===== src/rtl/dac_pkg.sv =====
// dac_pkg: state encodings, frame geometry and power-down codes shared by the DAC SPI transmitter.
// Latency: none (declarations only).
// Backpressure: none (declarations only).
package dac_pkg;

  localparam int FRAME_BITS = 16;   // bits per SPI frame on the DAC121S101
  localparam int DAC_CODE_W = 12;   // DAC code width inside the frame

  // Power-down field, frame bits [13:12]
  localparam logic [1:0] PD_NORMAL = 2'b00;
  localparam logic [1:0] PD_1K     = 2'b01;
  localparam logic [1:0] PD_100K   = 2'b10;
  localparam logic [1:0] PD_HIZ    = 2'b11;

  typedef enum logic [1:0] {
    ST_IDLE  = 2'd0,
    ST_SHIFT = 2'd1,
    ST_GAP   = 2'd2
  } dac_state_t;

  // Frame layout: two don't-care zeros, power-down bits, 12-bit code.
  function automatic logic [FRAME_BITS-1:0] pack_frame(input logic [1:0]            pd,
                                                       input logic [DAC_CODE_W-1:0] code);
    return {2'b00, pd, code};
  endfunction

endpackage


===== src/rtl/dac_sclk_gen.sv =====
// dac_sclk_gen: SPI clock generator; phase counter of 2*CLK_DIV clk cycles per bit period.
// Latency: sclk is registered; strobes are combinational and mark the edge where sclk falls/rises next.
// Backpressure: none; runs only while en is high, otherwise holds phase 0 and sclk high.
//
// Ports:
//   clk, reset_n   clock and async active-low reset
//   en             high while the transmitter is shifting
//   fall_stb       next clk edge drives sclk low (DAC sampling edge)
//   rise_stb       next clk edge ends the bit period and drives sclk high
//   sclk           registered SPI clock, idles high
module dac_sclk_gen
  import dac_pkg::*;
#(
  parameter int CLK_DIV = 2
) (
  input  logic clk,
  input  logic reset_n,
  input  logic en,
  output logic fall_stb,
  output logic rise_stb,
  output logic sclk
);

  localparam int PER = 2 * CLK_DIV;
  localparam int CW  = $clog2(PER);

  logic [CW-1:0] ph_q;
  logic [CW-1:0] ph_d;

  // Phase 0..CLK_DIV-1 is the high half, CLK_DIV..PER-1 the low half.
  always_comb begin
    ph_d = '0;
    if (en && (ph_q != CW'(PER - 1))) begin
      ph_d = ph_q + CW'(1);
    end
  end

  assign fall_stb = en && (ph_q == CW'(CLK_DIV - 1));
  assign rise_stb = en && (ph_q == CW'(PER - 1));

  always_ff @(posedge clk or negedge reset_n) begin
    if (!reset_n) begin
      ph_q <= '0;
      sclk <= 1'b1;
    end else begin
      ph_q <= ph_d;
      // ph_d is 0 whenever en is low, so sclk parks high outside a frame.
      sclk <= (ph_d < CW'(CLK_DIV));
    end
  end

endmodule


===== src/rtl/dac_spi_tx.sv =====
// dac_spi_tx: serialises one sample per valid/ready handshake into a 16-bit SPI frame for a DAC121S101.
// Latency: sync_n falls on the accepting edge; frame_done 34*CLK_DIV-1 edges later; ready one edge after that.
// Backpressure: sample_ready low for the whole frame and gap; valid while not ready is ignored, never queued.
//
// Ports:
//   clk, reset_n          10 MHz clock, async active-low reset
//   sample[DATA_W]        sample, left-justified into the 12-bit DAC code
//   pd_mode[2]            DAC power-down bits, 00 = normal operation
//   sample_valid/ready    handshake; transfer when both high at a clk edge
//   busy                  frame or inter-frame gap in progress
//   frame_done            one-cycle pulse in the last gap cycle
//   dac_sclk/sync_n/sdata SPI outputs; sclk idles high, data MSB first
//
// Build option: define DAC_SIGNED_EN to treat sample as two's complement
// (MSB inverted to offset binary before packing); undefined = unsigned.
module dac_spi_tx
  import dac_pkg::*;
#(
  parameter int DATA_W  = 8,
  parameter int CLK_DIV = 2
) (
  input  logic              clk,
  input  logic              reset_n,
  input  logic [DATA_W-1:0] sample,
  input  logic [1:0]        pd_mode,
  input  logic              sample_valid,
  output logic              sample_ready,
  output logic              busy,
  output logic              frame_done,
  output logic              dac_sclk,
  output logic              dac_sync_n,
  output logic              dac_sdata
);

  localparam int BIT_W    = $clog2(FRAME_BITS);
  localparam int GAP_W    = $clog2(2 * CLK_DIV);
  localparam int GAP_LAST = 2 * CLK_DIV - 1;

  // ---------------------------------------------------------------------------
  // Frame packing
  // ---------------------------------------------------------------------------
  logic [DATA_W-1:0]     samp_x;
  logic [DAC_CODE_W-1:0] code;
  logic [FRAME_BITS-1:0] frame_in;

`ifdef DAC_SIGNED_EN
  // Two's complement to offset binary: flip the sign bit only.
  assign samp_x = sample ^ (DATA_W'(1) << (DATA_W - 1));
`else
  assign samp_x = sample;
`endif

  assign code     = DAC_CODE_W'(samp_x) << (DAC_CODE_W - DATA_W);
  assign frame_in = pack_frame(pd_mode, code);

  // ---------------------------------------------------------------------------
  // State and output registers
  // ---------------------------------------------------------------------------
  dac_state_t            state_q, state_d;
  logic [FRAME_BITS-1:0] shreg_q, shreg_d;
  logic [BIT_W-1:0]      bit_q,   bit_d;
  logic [GAP_W-1:0]      gap_q,   gap_d;
  logic                  ready_q, ready_d;
  logic                  busy_q,  busy_d;
  logic                  done_q,  done_d;
  logic                  sync_q,  sync_d;
  logic                  sdata_q, sdata_d;

  logic                  fall_stb;
  logic                  rise_stb;

  dac_sclk_gen #(
    .CLK_DIV (CLK_DIV)
  ) u_sclk_gen (
    .clk      (clk),
    .reset_n  (reset_n),
    .en       (state_q == ST_SHIFT),
    .fall_stb (fall_stb),
    .rise_stb (rise_stb),
    .sclk     (dac_sclk)
  );

  always_comb begin
    state_d = state_q;
    shreg_d = shreg_q;
    bit_d   = bit_q;
    gap_d   = gap_q;
    ready_d = ready_q;
    busy_d  = busy_q;
    done_d  = 1'b0;
    sync_d  = sync_q;
    sdata_d = sdata_q;

    case (state_q)
      ST_IDLE: begin
        ready_d = 1'b1;
        busy_d  = 1'b0;
        sync_d  = 1'b1;
        sdata_d = 1'b0;
        if (sample_valid && ready_q) begin
          // First bit goes out on the accepting edge, with sclk still high.
          state_d = ST_SHIFT;
          shreg_d = frame_in;
          bit_d   = '0;
          ready_d = 1'b0;
          busy_d  = 1'b1;
          sync_d  = 1'b0;
          sdata_d = frame_in[FRAME_BITS-1];
        end
      end

      ST_SHIFT: begin
        // Pre-shift on the falling edge so the next bit sits at the MSB
        // ready to be presented together with the following rising edge.
        if (fall_stb) begin
          shreg_d = shreg_q << 1;
        end
        if (rise_stb) begin
          if (bit_q == BIT_W'(FRAME_BITS - 1)) begin
            state_d = ST_GAP;
            gap_d   = '0;
            sync_d  = 1'b1;
            sdata_d = 1'b0;
          end else begin
            bit_d   = bit_q + BIT_W'(1);
            sdata_d = shreg_q[FRAME_BITS-1];
          end
        end
      end

      ST_GAP: begin
        // sync_n stays high for 2*CLK_DIV cycles so the DAC sees its minimum
        // sync-high time before the next frame.
        if (gap_q == GAP_W'(GAP_LAST)) begin
          state_d = ST_IDLE;
          ready_d = 1'b1;
          busy_d  = 1'b0;
        end else begin
          gap_d  = gap_q + GAP_W'(1);
          done_d = (gap_q == GAP_W'(GAP_LAST - 1));
        end
      end

      default: begin
        state_d = ST_IDLE;
        ready_d = 1'b1;
        busy_d  = 1'b0;
        sync_d  = 1'b1;
        sdata_d = 1'b0;
      end
    endcase
  end

  // Asynchronous reset aborts a frame at once; sync_n rising early makes the
  // DAC discard the partial word.
  always_ff @(posedge clk or negedge reset_n) begin
    if (!reset_n) begin
      state_q <= ST_IDLE;
      shreg_q <= '0;
      bit_q   <= '0;
      gap_q   <= '0;
      ready_q <= 1'b1;
      busy_q  <= 1'b0;
      done_q  <= 1'b0;
      sync_q  <= 1'b1;
      sdata_q <= 1'b0;
    end else begin
      state_q <= state_d;
      shreg_q <= shreg_d;
      bit_q   <= bit_d;
      gap_q   <= gap_d;
      ready_q <= ready_d;
      busy_q  <= busy_d;
      done_q  <= done_d;
      sync_q  <= sync_d;
      sdata_q <= sdata_d;
    end
  end

  assign sample_ready = ready_q;
  assign busy         = busy_q;
  assign frame_done   = done_q;
  assign dac_sync_n   = sync_q;
  assign dac_sdata    = sdata_q;

endmodule


===== config.mk =====
export PLATFORM = ihp-sg13g2
export DESIGN_NAME = dac_spi_tx
export DESIGN_NICKNAME = d
export VERILOG_FILES = /design/src/rtl/dac_pkg.sv /design/src/rtl/dac_sclk_gen.sv /design/src/rtl/dac_spi_tx.sv
export SDC_FILE = /design/constraint.sdc
export NUM_CORES = 1
export LEC_CHECK = 0
export ABC_AREA = 1
export BUFFER_PORTS_ARGS = -buffer_cell sg13g2_buf_2
export CORE_AREA = 18 18 88 91
export DETAILED_ROUTE_END_ITERATION = 7
export DIE_AREA = 0 0 106 109
export PLACE_DENSITY = 0.8
export SYNTH_ARGS = -nofsm -noshare
export SYNTH_HDL_FRONTEND = slang
export SYNTH_SLANG_ARGS = --single-unit

===== constraint.sdc =====
create_clock -name clk -period 1.1 [get_ports clk]
set_input_delay 0.22 -clock clk [delete_from_list [all_inputs] [get_ports clk]]
set_output_delay 0.22 -clock clk [all_outputs]
set_load 0.05 [all_outputs]

; Yosys cells after proc, flatten, opt, wreduce, memory -nomap -nowiden
; Index checks and enable logic that the tools add are counted.
[word_totals]
ff_bits = 32
out_inout_bits = 6
[op_classes]
n_addsub = 3
order_cmp = 1
n_eq_ne = 15
mux = 31
n_bitwise = 2
n_reduce_logical = 14
[op_table]
columns = operator, count
row1 = $mux 16, 2
row2 = $pmux 16 s2, 1
row3 = $mux 2, 8
row4 = $ne 2x2->1 const B, 8
row5 = $mux 4, 3
row6 = $reduce_and 4->1, 3
row7 = $mux 1, 10
row8 = $pmux 1 s3, 3
row9 = $eq 2x2->1 const B, 4
row10 = $pmux 4 s2, 1
row11 = $pmux 2 s3, 1
row12 = $reduce_and 3->1, 2
row13 = $add 2x1->2 const B, 2
row14 = $add 4x1->4 const B, 1
row15 = $eq 2x1->1 const B, 2
row16 = $eq 4x4->1 const B, 1
row17 = $logic_and 1x1->1, 4
row18 = $pmux 2 s2, 1
row19 = $reduce_and 2->1, 2
row20 = $reduce_bool 2->1, 2
row21 = $logic_not 2->1, 1
row22 = $lt 2x2->1 const B, 1
row23 = $not 1->1, 2
row24 = $pmux 1 s2, 1

; Depth between registers and ports, before layout
; Gate-level depths: netlist of run 1.
[depth]
depth_word = 4
ltp_mapped = 7
ltp_nobuf = 7

; Hierarchy
; Synthesis of run 1 repeated with hierarchy kept, for this count alone.
[hier_totals]
hier_cells = 152
area_unflattened_um2 = 2476.7
[modules_own_cells]
columns = module, instances, cells_per_inst, area_per_inst_um2, seq_area_each_um2
row1 = dac_spi_tx, 1, 138, 2246.2, 1224.7
row2 = dac_sclk_gen, 1, 14, 230.4, 147.0

; Least setup slack after synthesis of run 1
; No wires, ideal clock.
[synth_timing]
kind = input to register
from = input sample_valid
to = register shreg_q[10]
arrival_time_ps = 743
t_required_ps = 972
setup_slack_ps = 229
cell_stages = 6
n_path_buf = 1
cell_sequence = nor2b_1 > nand2_2 > nand2_2 > buf_2 > nand2_1 > o21ai_1
[synth_via]
elab_chain_len = 3
[synth_rtl]
columns = item, line
row1 = start: declaration, dac_spi_tx.sv:26  ; input logic sample_valid,
row2 = $logic_and 1x1->1, dac_spi_tx.sv:100  ; if (sample_valid && ready_q) begin
row3 = $ne 2x2->1 (no line), -
row4 = $reduce_and 3->1 (no line), -
row5 = end signal: assignment, dac_spi_tx.sv:169  ; shreg_q <= shreg_d;
row6 = end: declaration, dac_spi_tx.sv:60  ; logic [FRAME_BITS-1:0] shreg_q, shreg_d;
; No other way between the ends.
; A chain may end at the register's enable or synchronous reset.

; Worst setup path after layout of run 1
[layout_timing]
from = register state_q[0]
to = register shreg_q[11]
[layout_via]
elab_chain_len = 4
[layout_rtl]
columns = item, line
row1 = start: declaration, dac_spi_tx.sv:59  ; dac_state_t state_q, state_d;
row2 = start signal: assignment, dac_spi_tx.sv:168  ; state_q <= state_d;
row3 = $eq 2x1->1, "dac_spi_tx.sv:77, dac_spi_tx.sv:94"
row4 = $logic_and 1x1->1, dac_sclk_gen.sv:38  ; assign fall_stb = en && (ph_q == CW'(CLK_DIV - 1));
row5 = $ne 2x2->1 (no line), -
row6 = $reduce_and 3->1 (no line), -
; Parallel ways exist; a longest one is shown, timed or not.

==> flow_metrics.tcl, run 1 <==
set metrics [dict create \
    status "finished clean" \
    grt.total_usage_pct 4.67 \
    worst-endpoint-required_ps 1160 \
    chipWidth_um 106 \
    finalSetupViolations 0 \
    place.gp.congestion 0.475 \
    hold_viol_final 0 \
    io_buffers 18 \
    p_leak_nw 154 \
    syn_to_final_growth_pct 16.4 \
    yosysTopAreaCellShare_pct 58.0 \
    drive_above_1_share_pct 16.3 \
    clk_pin_slew_ps 40 \
    wl_metal4_um 202 \
    path_class "register to register" \
    dr.pass1.iters 4 \
    vias 1104 \
    fmax_mhz 996 \
    maxCapViolations 0 \
    cts_max_level 2 \
    grt_pass1_wl_mm 6.18 \
    worst_pin_slew_ps 217 \
    drv_fanout 0 \
    tapCellCount 0 \
    ys_seq_area_share_pct 58.0 \
    critical_path_arrival_ps 1070 \
    p_per_area_nw_per_um2 1250 \
    syn_area_per_cell_um2 15.3 \
    dieHeight_um 109 \
    postCtsSetupBuffers 0 \
    tns_ps 0 \
    ctsRootBufferMaster "buf_4" \
    multiInputGateArea_um2 827 \
    final_common_cell "nand2_1" \
    ant_nets 0 \
    final_cell_area_um2 2750 \
    hpwlAfterDp_mm 2.95 \
    rsz0062_at_grt "no" \
    overflow 0 \
    wl_metal3_mm 1.50 \
    peakVddDrop_v 0.0101 \
    dpl_cell_area_um2 2660 \
    clock_latency_ps 190 \
    numCtsBuffers 5 \
    numClockSinks 28 \
    fillers 279 \
    min_path_type "primary input to register" \
    start_util_pct 47.3 \
    ys_types 15 \
    core_area_um2 5000 \
    mostFrequentLayoutCells "30 x nand2_1, 28 x dfrbpq_1, 24 x inv_1, 21 x buf_2" \
    drt-total-wl_mm 3.60 \
    ys_ff_latch 28 \
    drtIter0Drc 69 \
    yosysWarnings 1 \
    synth_area_leaders "dfrbpq_1 58%, nand2_1 9.2%, o21ai_1 6.5%, inv_1 5.5%, nand3_1 5.4%" \
    die_area_um2 11600 \
    rows 19 \
    routed_via_density 5.63 \
    grt_max_degree 9 \
    drc 0 \
    fin_skew_ps 2.24 \
    fin_crit_sh_pct 91.3 \
    endpoint_kind "register" \
    clock_path_buffers 2 \
    wl_per_cell_um 18.4 \
    finalCriticalPeriod_ps 1000 \
    syn-cell-area_um2 2370 \
    hold_slack_ps 203 \
    relSlewSlack_pct 91.4 \
    seqCellArea_um2 1370 \
    diodes 0 \
    grt_pass1_vias 1104 \
    total_power_mw 3.43 \
    wl_metal2_mm 1.90 \
    yosys.area.top_type "dfrbpq_1" \
    ios 19 \
    cts_tree "built" \
    synthCells 155 \
    slew_violations 0 \
    nNetsFinal 211 \
    fin_util_pct 55.1 \
    grt_antenna_before_repair 0 \
    critPathMaxFanout 8 \
    synth_nets 168 \
    critPathLaunchType "register" \
]
[metal layers]
| metal | GRT usage (%) | part of all wire, % |
|---|---|---|
| Metal2 | 11.9 | 53 |
| Metal3 | 6.98 | 42 |
| Metal4 | 0.366 | 5.6 |
| Metal5 | 0 | 0 |
[worst max-delay path: stages (launching register included)]
cell	delay, ps
dfrbpq_1	200
inv_1	60
nor2_2	110
buf_8	110
buf_2	70
buf_4	100
nor2_1	40
a21oi_1	70
nand2_1	70
o21ai_1	40
[cell usage after synthesis]
master and instances:
nor2_2 1, nand2b_1 2, o21ai_1 17, inv_1 24, nor3_1 1, nor2_1 15
nand4_1 1, dfrbpq_1 28, a22oi_1 1, nor2b_1 4, buf_2 4, a21oi_1 10
nand3_1 14, nand2_1 30, nand2_2 3
[repair_timing]
item | in CTS | in global routing
gates resized for setup | 1 | 5
cloned | 0 | 0
hold buffers | 0 | 0
setup endpoints to repair | 3 | 9
[sequential cells by signal (all words and copies together), names as in the netlist]
name,cells
bit_q,4
dac_sdata,1
u_sclk_gen.ph_q,2
busy,1
frame_done,1
gap_q,2
state_q,2
sample_ready,1
u_sclk_gen.sclk,1
shreg_q,12
dac_sync_n,1
[per-stage QoR]
stage / cells / worst slack [ps]
2_1_floorplan: 155 / 229
3_5_place_dp: 191 / 5.72
5_1_grt: 196 / 9.42
3_3_place_gp: 190 / 139
4_1_cts: 196 / 46.2
6_report: 196 / 96.1
[worst paths after layout]
path | startpoint | to | slack, ps | cells after the start
max | state_q[0] | shreg_q[11] | 100 | 9
min | sample[0] | shreg_q[4] | 200 | 3
max reg2reg | state_q[0] | shreg_q[11] | 100 | 9
min reg2reg | u_sclk_gen.ph_q[0] | u_sclk_gen.ph_q[0] | 290 | 1
max in group asynchronous | reset_n | shreg_q[4] | 560 | 2
min in group asynchronous | reset_n | shreg_q[10] | 260 | 1
[where the power goes]
group	total (mW)	internal, mW	switching, mW
sequential	2.05	1.92	0.133
combinational	1.03	0.395	0.636
clock	0.351	0.168	0.184
total	3.43	2.48	0.952
[logic make-up (layout without fill, tap and decap cells)]
| family | count (synthesis) | count (layout) | synth area share, % |
|---|---|---|---|
| DFF | 28 | 28 | 58.0 |
| and+or+nand+nor | 71 | 71 | 24.2 |
| buffers and inverters | 28 | 69 | 7.06 |
| AOI/OAI and AO/OA | 28 | 28 | 10.8 |
[cell type report]
class / instances / area share [%]
multi-input combinational: 99 / 30.0
timing repair buffer: 40 / 12.8
inverter: 24 / 4.74
sequential: 28 / 49.8
clock buffer: 5 / 2.64
No activity file was read; power rests on OpenSTA's default activity.
==> run 2: changes to the inputs <==
--- a/config.mk
+++ b/config.mk
@@ -9,6 +9,6 @@
 export BUFFER_PORTS_ARGS = -buffer_cell sg13g2_buf_2
-export CORE_AREA = 18 18 88 91
+export CORE_AREA = 18 18 84 87
 export DETAILED_ROUTE_END_ITERATION = 7
-export DIE_AREA = 0 0 106 109
-export PLACE_DENSITY = 0.8
+export DIE_AREA = 0 0 102 105
+export PLACE_DENSITY = 0.87
 export SYNTH_ARGS = -nofsm -noshare
--- a/constraint.sdc
+++ b/constraint.sdc
@@ -3,2 +3,2 @@
 set_output_delay 0.22 -clock clk [all_outputs]
-set_load 0.05 [all_outputs]
+set_load 0.01 [all_outputs]
==> run 2 against run 1 <==
Critical path depth down 1. First-iteration DRC count shrank 5.8%. Non-clock buffer count is 9 lower. Flip-flop and latch count stayed put. Power fell by 7.2%. Global-route usage is 0.63 points higher. Cell area decreased by 4.0%. Highest routed layer unchanged.
==> flow_metrics.tcl, run 2 (synthesized netlist as in run 1, its figures left out) <==
set metrics [dict create \
    min_path_type "primary input to register" \
    largest_reg_flops 12 \
    nNetsFinal 202 \
    final_cell_area_um2 2640 \
    status "finished clean" \
    critPathLaunchType "register" \
    drv_fanout 0 \
    ctsRootBufferMaster "buf_2" \
    total_power_mw 3.19 \
    dpl_cell_area_um2 2590 \
    cts_hold_buf 0 \
    rsz0062_at_grt "no" \
    wl_metal2_mm 1.92 \
    place_ws_ps 46.7 \
    hpwlAfterDp_mm 2.92 \
    p_per_area_nw_per_um2 1200 \
    cp_num_buf_inv 2 \
    regMostFlops "shreg_q" \
    diodes 0 \
    chipWidth_um 102 \
    cp_top_family "simple AND/OR/NAND/NOR gates" \
    finalCriticalPeriod_ps 992 \
    peakVddDrop_v 0.0100 \
    worst_pin_slew_ps 189 \
    drt-total-wl_mm 3.58 \
    clock_latency_ps 210 \
    mostFrequentLayoutCells "30 x nand2_1, 29 x buf_2, 28 x dfrbpq_1, 24 x inv_1, 17 x o21ai_1" \
    vias 1041 \
    critical_path_arrival_ps 1090 \
    critPathMaxFanout 5 \
    cts_max_level 2 \
    maxCapViolations 0 \
    slew_violations 0 \
    routed_via_density 5.57 \
    hold_slack_ps 193 \
    setup_ws_ps 108 \
    path_class "register to register" \
    grt_pass1_vias 1040 \
    top_regs "shreg_q (12), bit_q (4)" \
    final_common_cell "nand2_1" \
    ant_nets 0 \
    overflow 0 \
    ios 19 \
    p_leak_nw 126 \
    rows 18 \
    grt.total_usage_pct 5.30 \
    grt_pass1_wl_mm 6.21 \
    finalSetupViolations 0 \
    wl_metal3_mm 1.57 \
    dr.pass1.iters 4 \
    multiInputGateArea_um2 827 \
    fmax_mhz 1010 \
    wl_metal4_um 95 \
    place.gp.congestion 0.487 \
    max_stage_delay_ps 210 \
    numClockSinks 28 \
    worst-endpoint-required_ps 1200 \
    crit_path_top_delay_cell "dfrbpq_1" \
    postCtsSetupBuffers 0 \
    wl_per_cell_um 19.2 \
    drive_above_1_share_pct 17.6 \
    numCtsBuffers 5 \
    clock_path_buffers 2 \
    fillers 243 \
    die_area_um2 10700 \
    cts_tree "built" \
    routed.top_layer "Metal4" \
    core_area_um2 4470 \
    io_buffers 18 \
    grt_antenna_before_repair 0 \
    drc 0 \
    tapCellCount 0 \
    start_util_pct 52.9 \
    timing.critical_path.mode_cell "nand2_1" \
    dieHeight_um 105 \
    drtIter0Drc 65 \
    clk_pin_slew_ps 70 \
    seqCellArea_um2 1370 \
    endpoint_kind "register" \
    tns_ps 0 \
    fin_crit_sh_pct 90.2 \
    relSlewSlack_pct 92.5 \
    hold_viol_final 0 \
    path_cells "inv_1, nor2_2, buf_1, nand2_1, nand2_1, nand2_1, nand3_1, nand2_1" \
    grt_max_degree 9 \
    syn_to_final_growth_pct 11.7 \
    fin_skew_ps 7.20 \
]
run 2: cell count changes in the layout (fill, tap and decap cells not counted):
cell | previous run | this run
buf_1 | 17 | 7
buf_2 | 21 | 29
buf_4 | 6 | 0
buf_8 | 1 | 0
run 2: power by group:
group / internal (mW) / switching (mW) / total, mW
combinational: 0.357 / 0.509 / 0.866
sequential: 1.91 / 0.135 / 2.04
clock: 0.0914 / 0.184 / 0.276
total: 2.36 / 0.828 / 3.19
run 2: layer usage:
| metal | vias to the layer above | GRT usage, % |
|---|---|---|
| Metal5 | - | 0 |
| Metal4 | 0 | 0 |
| Metal3 | 24 | 8.25 |
| Metal2 | 438 | 13.8 |
| Metal1 | 579 | - |
run 2: worst min-delay path: stages:
cell	delay (ps)
buf_2	60
nand3_1	40
o21ai_1	50
run 2: layout make-up:
type	count	area share [%]
Multi-Input combinational cell	99	31.3
Inverter	24	4.94
Clock buffer	5	1.72
Timing Repair Buffer	31	10.2
Sequential cell	28	51.9
run 2: metrics by stage:
| stage | cells | utilization, % |
|---|---|---|
| after global routing | 187 | 59.1 |
| final | 187 | 59.1 |
| after global placement | 182 | 57.9 |
| after detailed placement | 182 | 57.9 |
| after floorplan | 155 | - |
| after CTS | 187 | 59.0 |
run 2: worst paths after layout:
kind,startpoint,end,slack [ps],cells after the start
max,state_q[0],bit_q[1],110,8
min,sample[0],shreg_q[4],190,3
max reg2reg,state_q[0],bit_q[1],110,8
min reg2reg,u_sclk_gen.ph_q[0],u_sclk_gen.ph_q[0],300,1
max in group asynchronous,reset_n,shreg_q[8],590,2
min in group asynchronous,reset_n,bit_q[1],240,1
run 2: what timing repair did:
item | CTS | global route
endpoints found under the hold margin | 0 | 0
endpoints found under the setup margin | 0 | 8
gates resized for setup | 0 | 3
==> run 3: changes to the inputs <==
Clock period 1.1 ns to 1.07 ns, I/O delays scaled along.
==> run 3 against run 2 <==
Die area is the same. Worst hold slack lost 19 ps. Critical path depth shrank 2. First-iteration DRC count shrank 12%. Critical endpoint is now bit_q[2]. Flip-flop and latch count is the same. Clock-buffer cell count is the same.
==> flow_metrics.tcl, run 3 (synthesized netlist as in run 1, its figures left out) <==
set metrics [dict create \
    mostFrequentLayoutCells "29 x nand2_1, 28 x dfrbpq_1, 27 x buf_2, 24 x inv_1, 17 x o21ai_1" \
    wl_metal2_mm 1.87 \
    vias 1078 \
    routed_via_density 5.73 \
    cts_max_level 2 \
    holdPathStages 3 \
    fin_util_pct 60.0 \
    rsz0062_at_grt "yes" \
    whs_endpoint "shreg_q[4]" \
    critPathMaxFanout 8 \
    final_cell_area_um2 2680 \
    clock_path_buffers 2 \
    finalCriticalPeriod_ps 949 \
    dieHeight_um 105 \
    drtIter0Drc 57 \
    largest_reg_flops 12 \
    drt-total-wl_mm 3.59 \
    top_regs "shreg_q (12), bit_q (4)" \
    die_area_um2 10700 \
    fmax_mhz 1050 \
    dr.pass1.iters 4 \
    final_common_cell "nand2_1" \
    maxCapViolations 0 \
    min_from "sample[0]" \
    status "finished clean" \
    dpl_cell_area_um2 2630 \
    p_leak_nw 126 \
    rows 18 \
    fin_crit_sh_pct 88.7 \
    syn_to_final_growth_pct 13.4 \
    nNetsFinal 203 \
    clk_pin_slew_ps 70 \
    numCtsBuffers 5 \
    fillers 232 \
    postCtsSetupBuffers 0 \
    peakVddDrop_v 0.0168 \
    path_class "register to register" \
    regMostFlops "shreg_q" \
    hold_viol_final 0 \
    fin_skew_ps 3.97 \
    reg2reg_slack_ps 120 \
    drc 0 \
    grt_antenna_before_repair 0 \
    min_path_type "primary input to register" \
    r2r_cells 6 \
    total_power_mw 3.35 \
    critical_path_arrival_ps 1040 \
    worst_pin_slew_ps 192 \
    place.gp.congestion 0.483 \
    p_per_area_nw_per_um2 1250 \
    start_util_pct 52.9 \
    relSlewSlack_pct 92.4 \
    grt_pass1_wl_mm 5.93 \
    finalSetupViolations 0 \
    critPathLaunchType "register" \
    ant_nets 0 \
    worst-endpoint-required_ps 1160 \
    io_buffers 18 \
    core_area_um2 4470 \
    cts_hold_buf 0 \
    diodes 0 \
    tapCellCount 0 \
    overflow 0 \
    numClockSinks 28 \
    cts_tree "built" \
    ctsRootBufferMaster "buf_2" \
    hpwlAfterDp_mm 2.91 \
    chipWidth_um 102 \
    clock_latency_ps 200 \
    final_cell_count_no_fill 188 \
    setup_ws_ps 121 \
    dp.cells 183 \
    grt.total_usage_pct 5.07 \
    ios 19 \
    wl_per_cell_um 19.1 \
    critical_path.reg2reg.startpoint "state_q[1]" \
    post_cts_resized 0 \
    grt_pass1_vias 1025 \
    drv_fanout 0 \
    wl_metal4_um 108 \
    grt_max_degree 9 \
    wl_metal3_mm 1.62 \
    slew_violations 0 \
    drive_above_1_share_pct 18.1 \
    r2r-end "bit_q[2]" \
    place_ws_ps 49.4 \
    endpoint_kind "register" \
]
==> run 3: changes by cell type in the layout (fill, tap and decap cells not counted), sizes merged <==
cell | before | now
buf | 36 | 37
==> run 3: stage by stage <==
step                setup TNS, ps  hold WS [ps]
floorplan                       0           259
global route                -7.01           148
CTS                             0           165
finish                          0           174
detailed placement              0           288
global placement                0           275
==> run 3: final cells by class <==
class	count	area, µm²	area share [%]
inverter	24	131	4.87
clock buffer	5	45.4	1.69
sequential	28	1370	51.1
multi-input combinational	99	831	31.0
timing repair buffer	32	305	11.4
==> run 3: worst max-delay path by stage <==
| stage | start | endpoint | slack, ps | cells after the start |
|---|---|---|---|---|
| after CTS | state_q[0] | shreg_q[8] | 40 | 8 |
| final | state_q[1] | bit_q[2] | 120 | 6 |
| after detailed placement | sample_valid | shreg_q[11] | 50 | 7 |
| after global placement | sample_valid | shreg_q[12] | 110 | 7 |
| after floorplan | sample_valid | shreg_q[10] | 200 | 6 |
| after global routing | state_q[0] | shreg_q[12] | -7 | 8 |
==> run 3: critical path: stages, from the launching register on <==
cell	delay (ps)
dfrbpq_1	220
nor2_1	120
nand2_2	90
buf_1	150
nand3_1	110
nand3_1	80
nand2_1	60
==> run 3: power breakdown <==
| part | internal, mW | switching (mW) |
|---|---|---|
| sequential | 1.96 | 0.134 |
| combinational | 0.422 | 0.546 |
| clock | 0.0941 | 0.192 |
==> run 3: routing by layer <==
metal   part of all wire (%)  up-vias  GRT usage (%)
Metal2                    52      471           13.2
Metal3                    45       27           7.88
Metal5                     0        -              0
Metal4                   3.0        0         0.0472
Metal1                     -      580              -
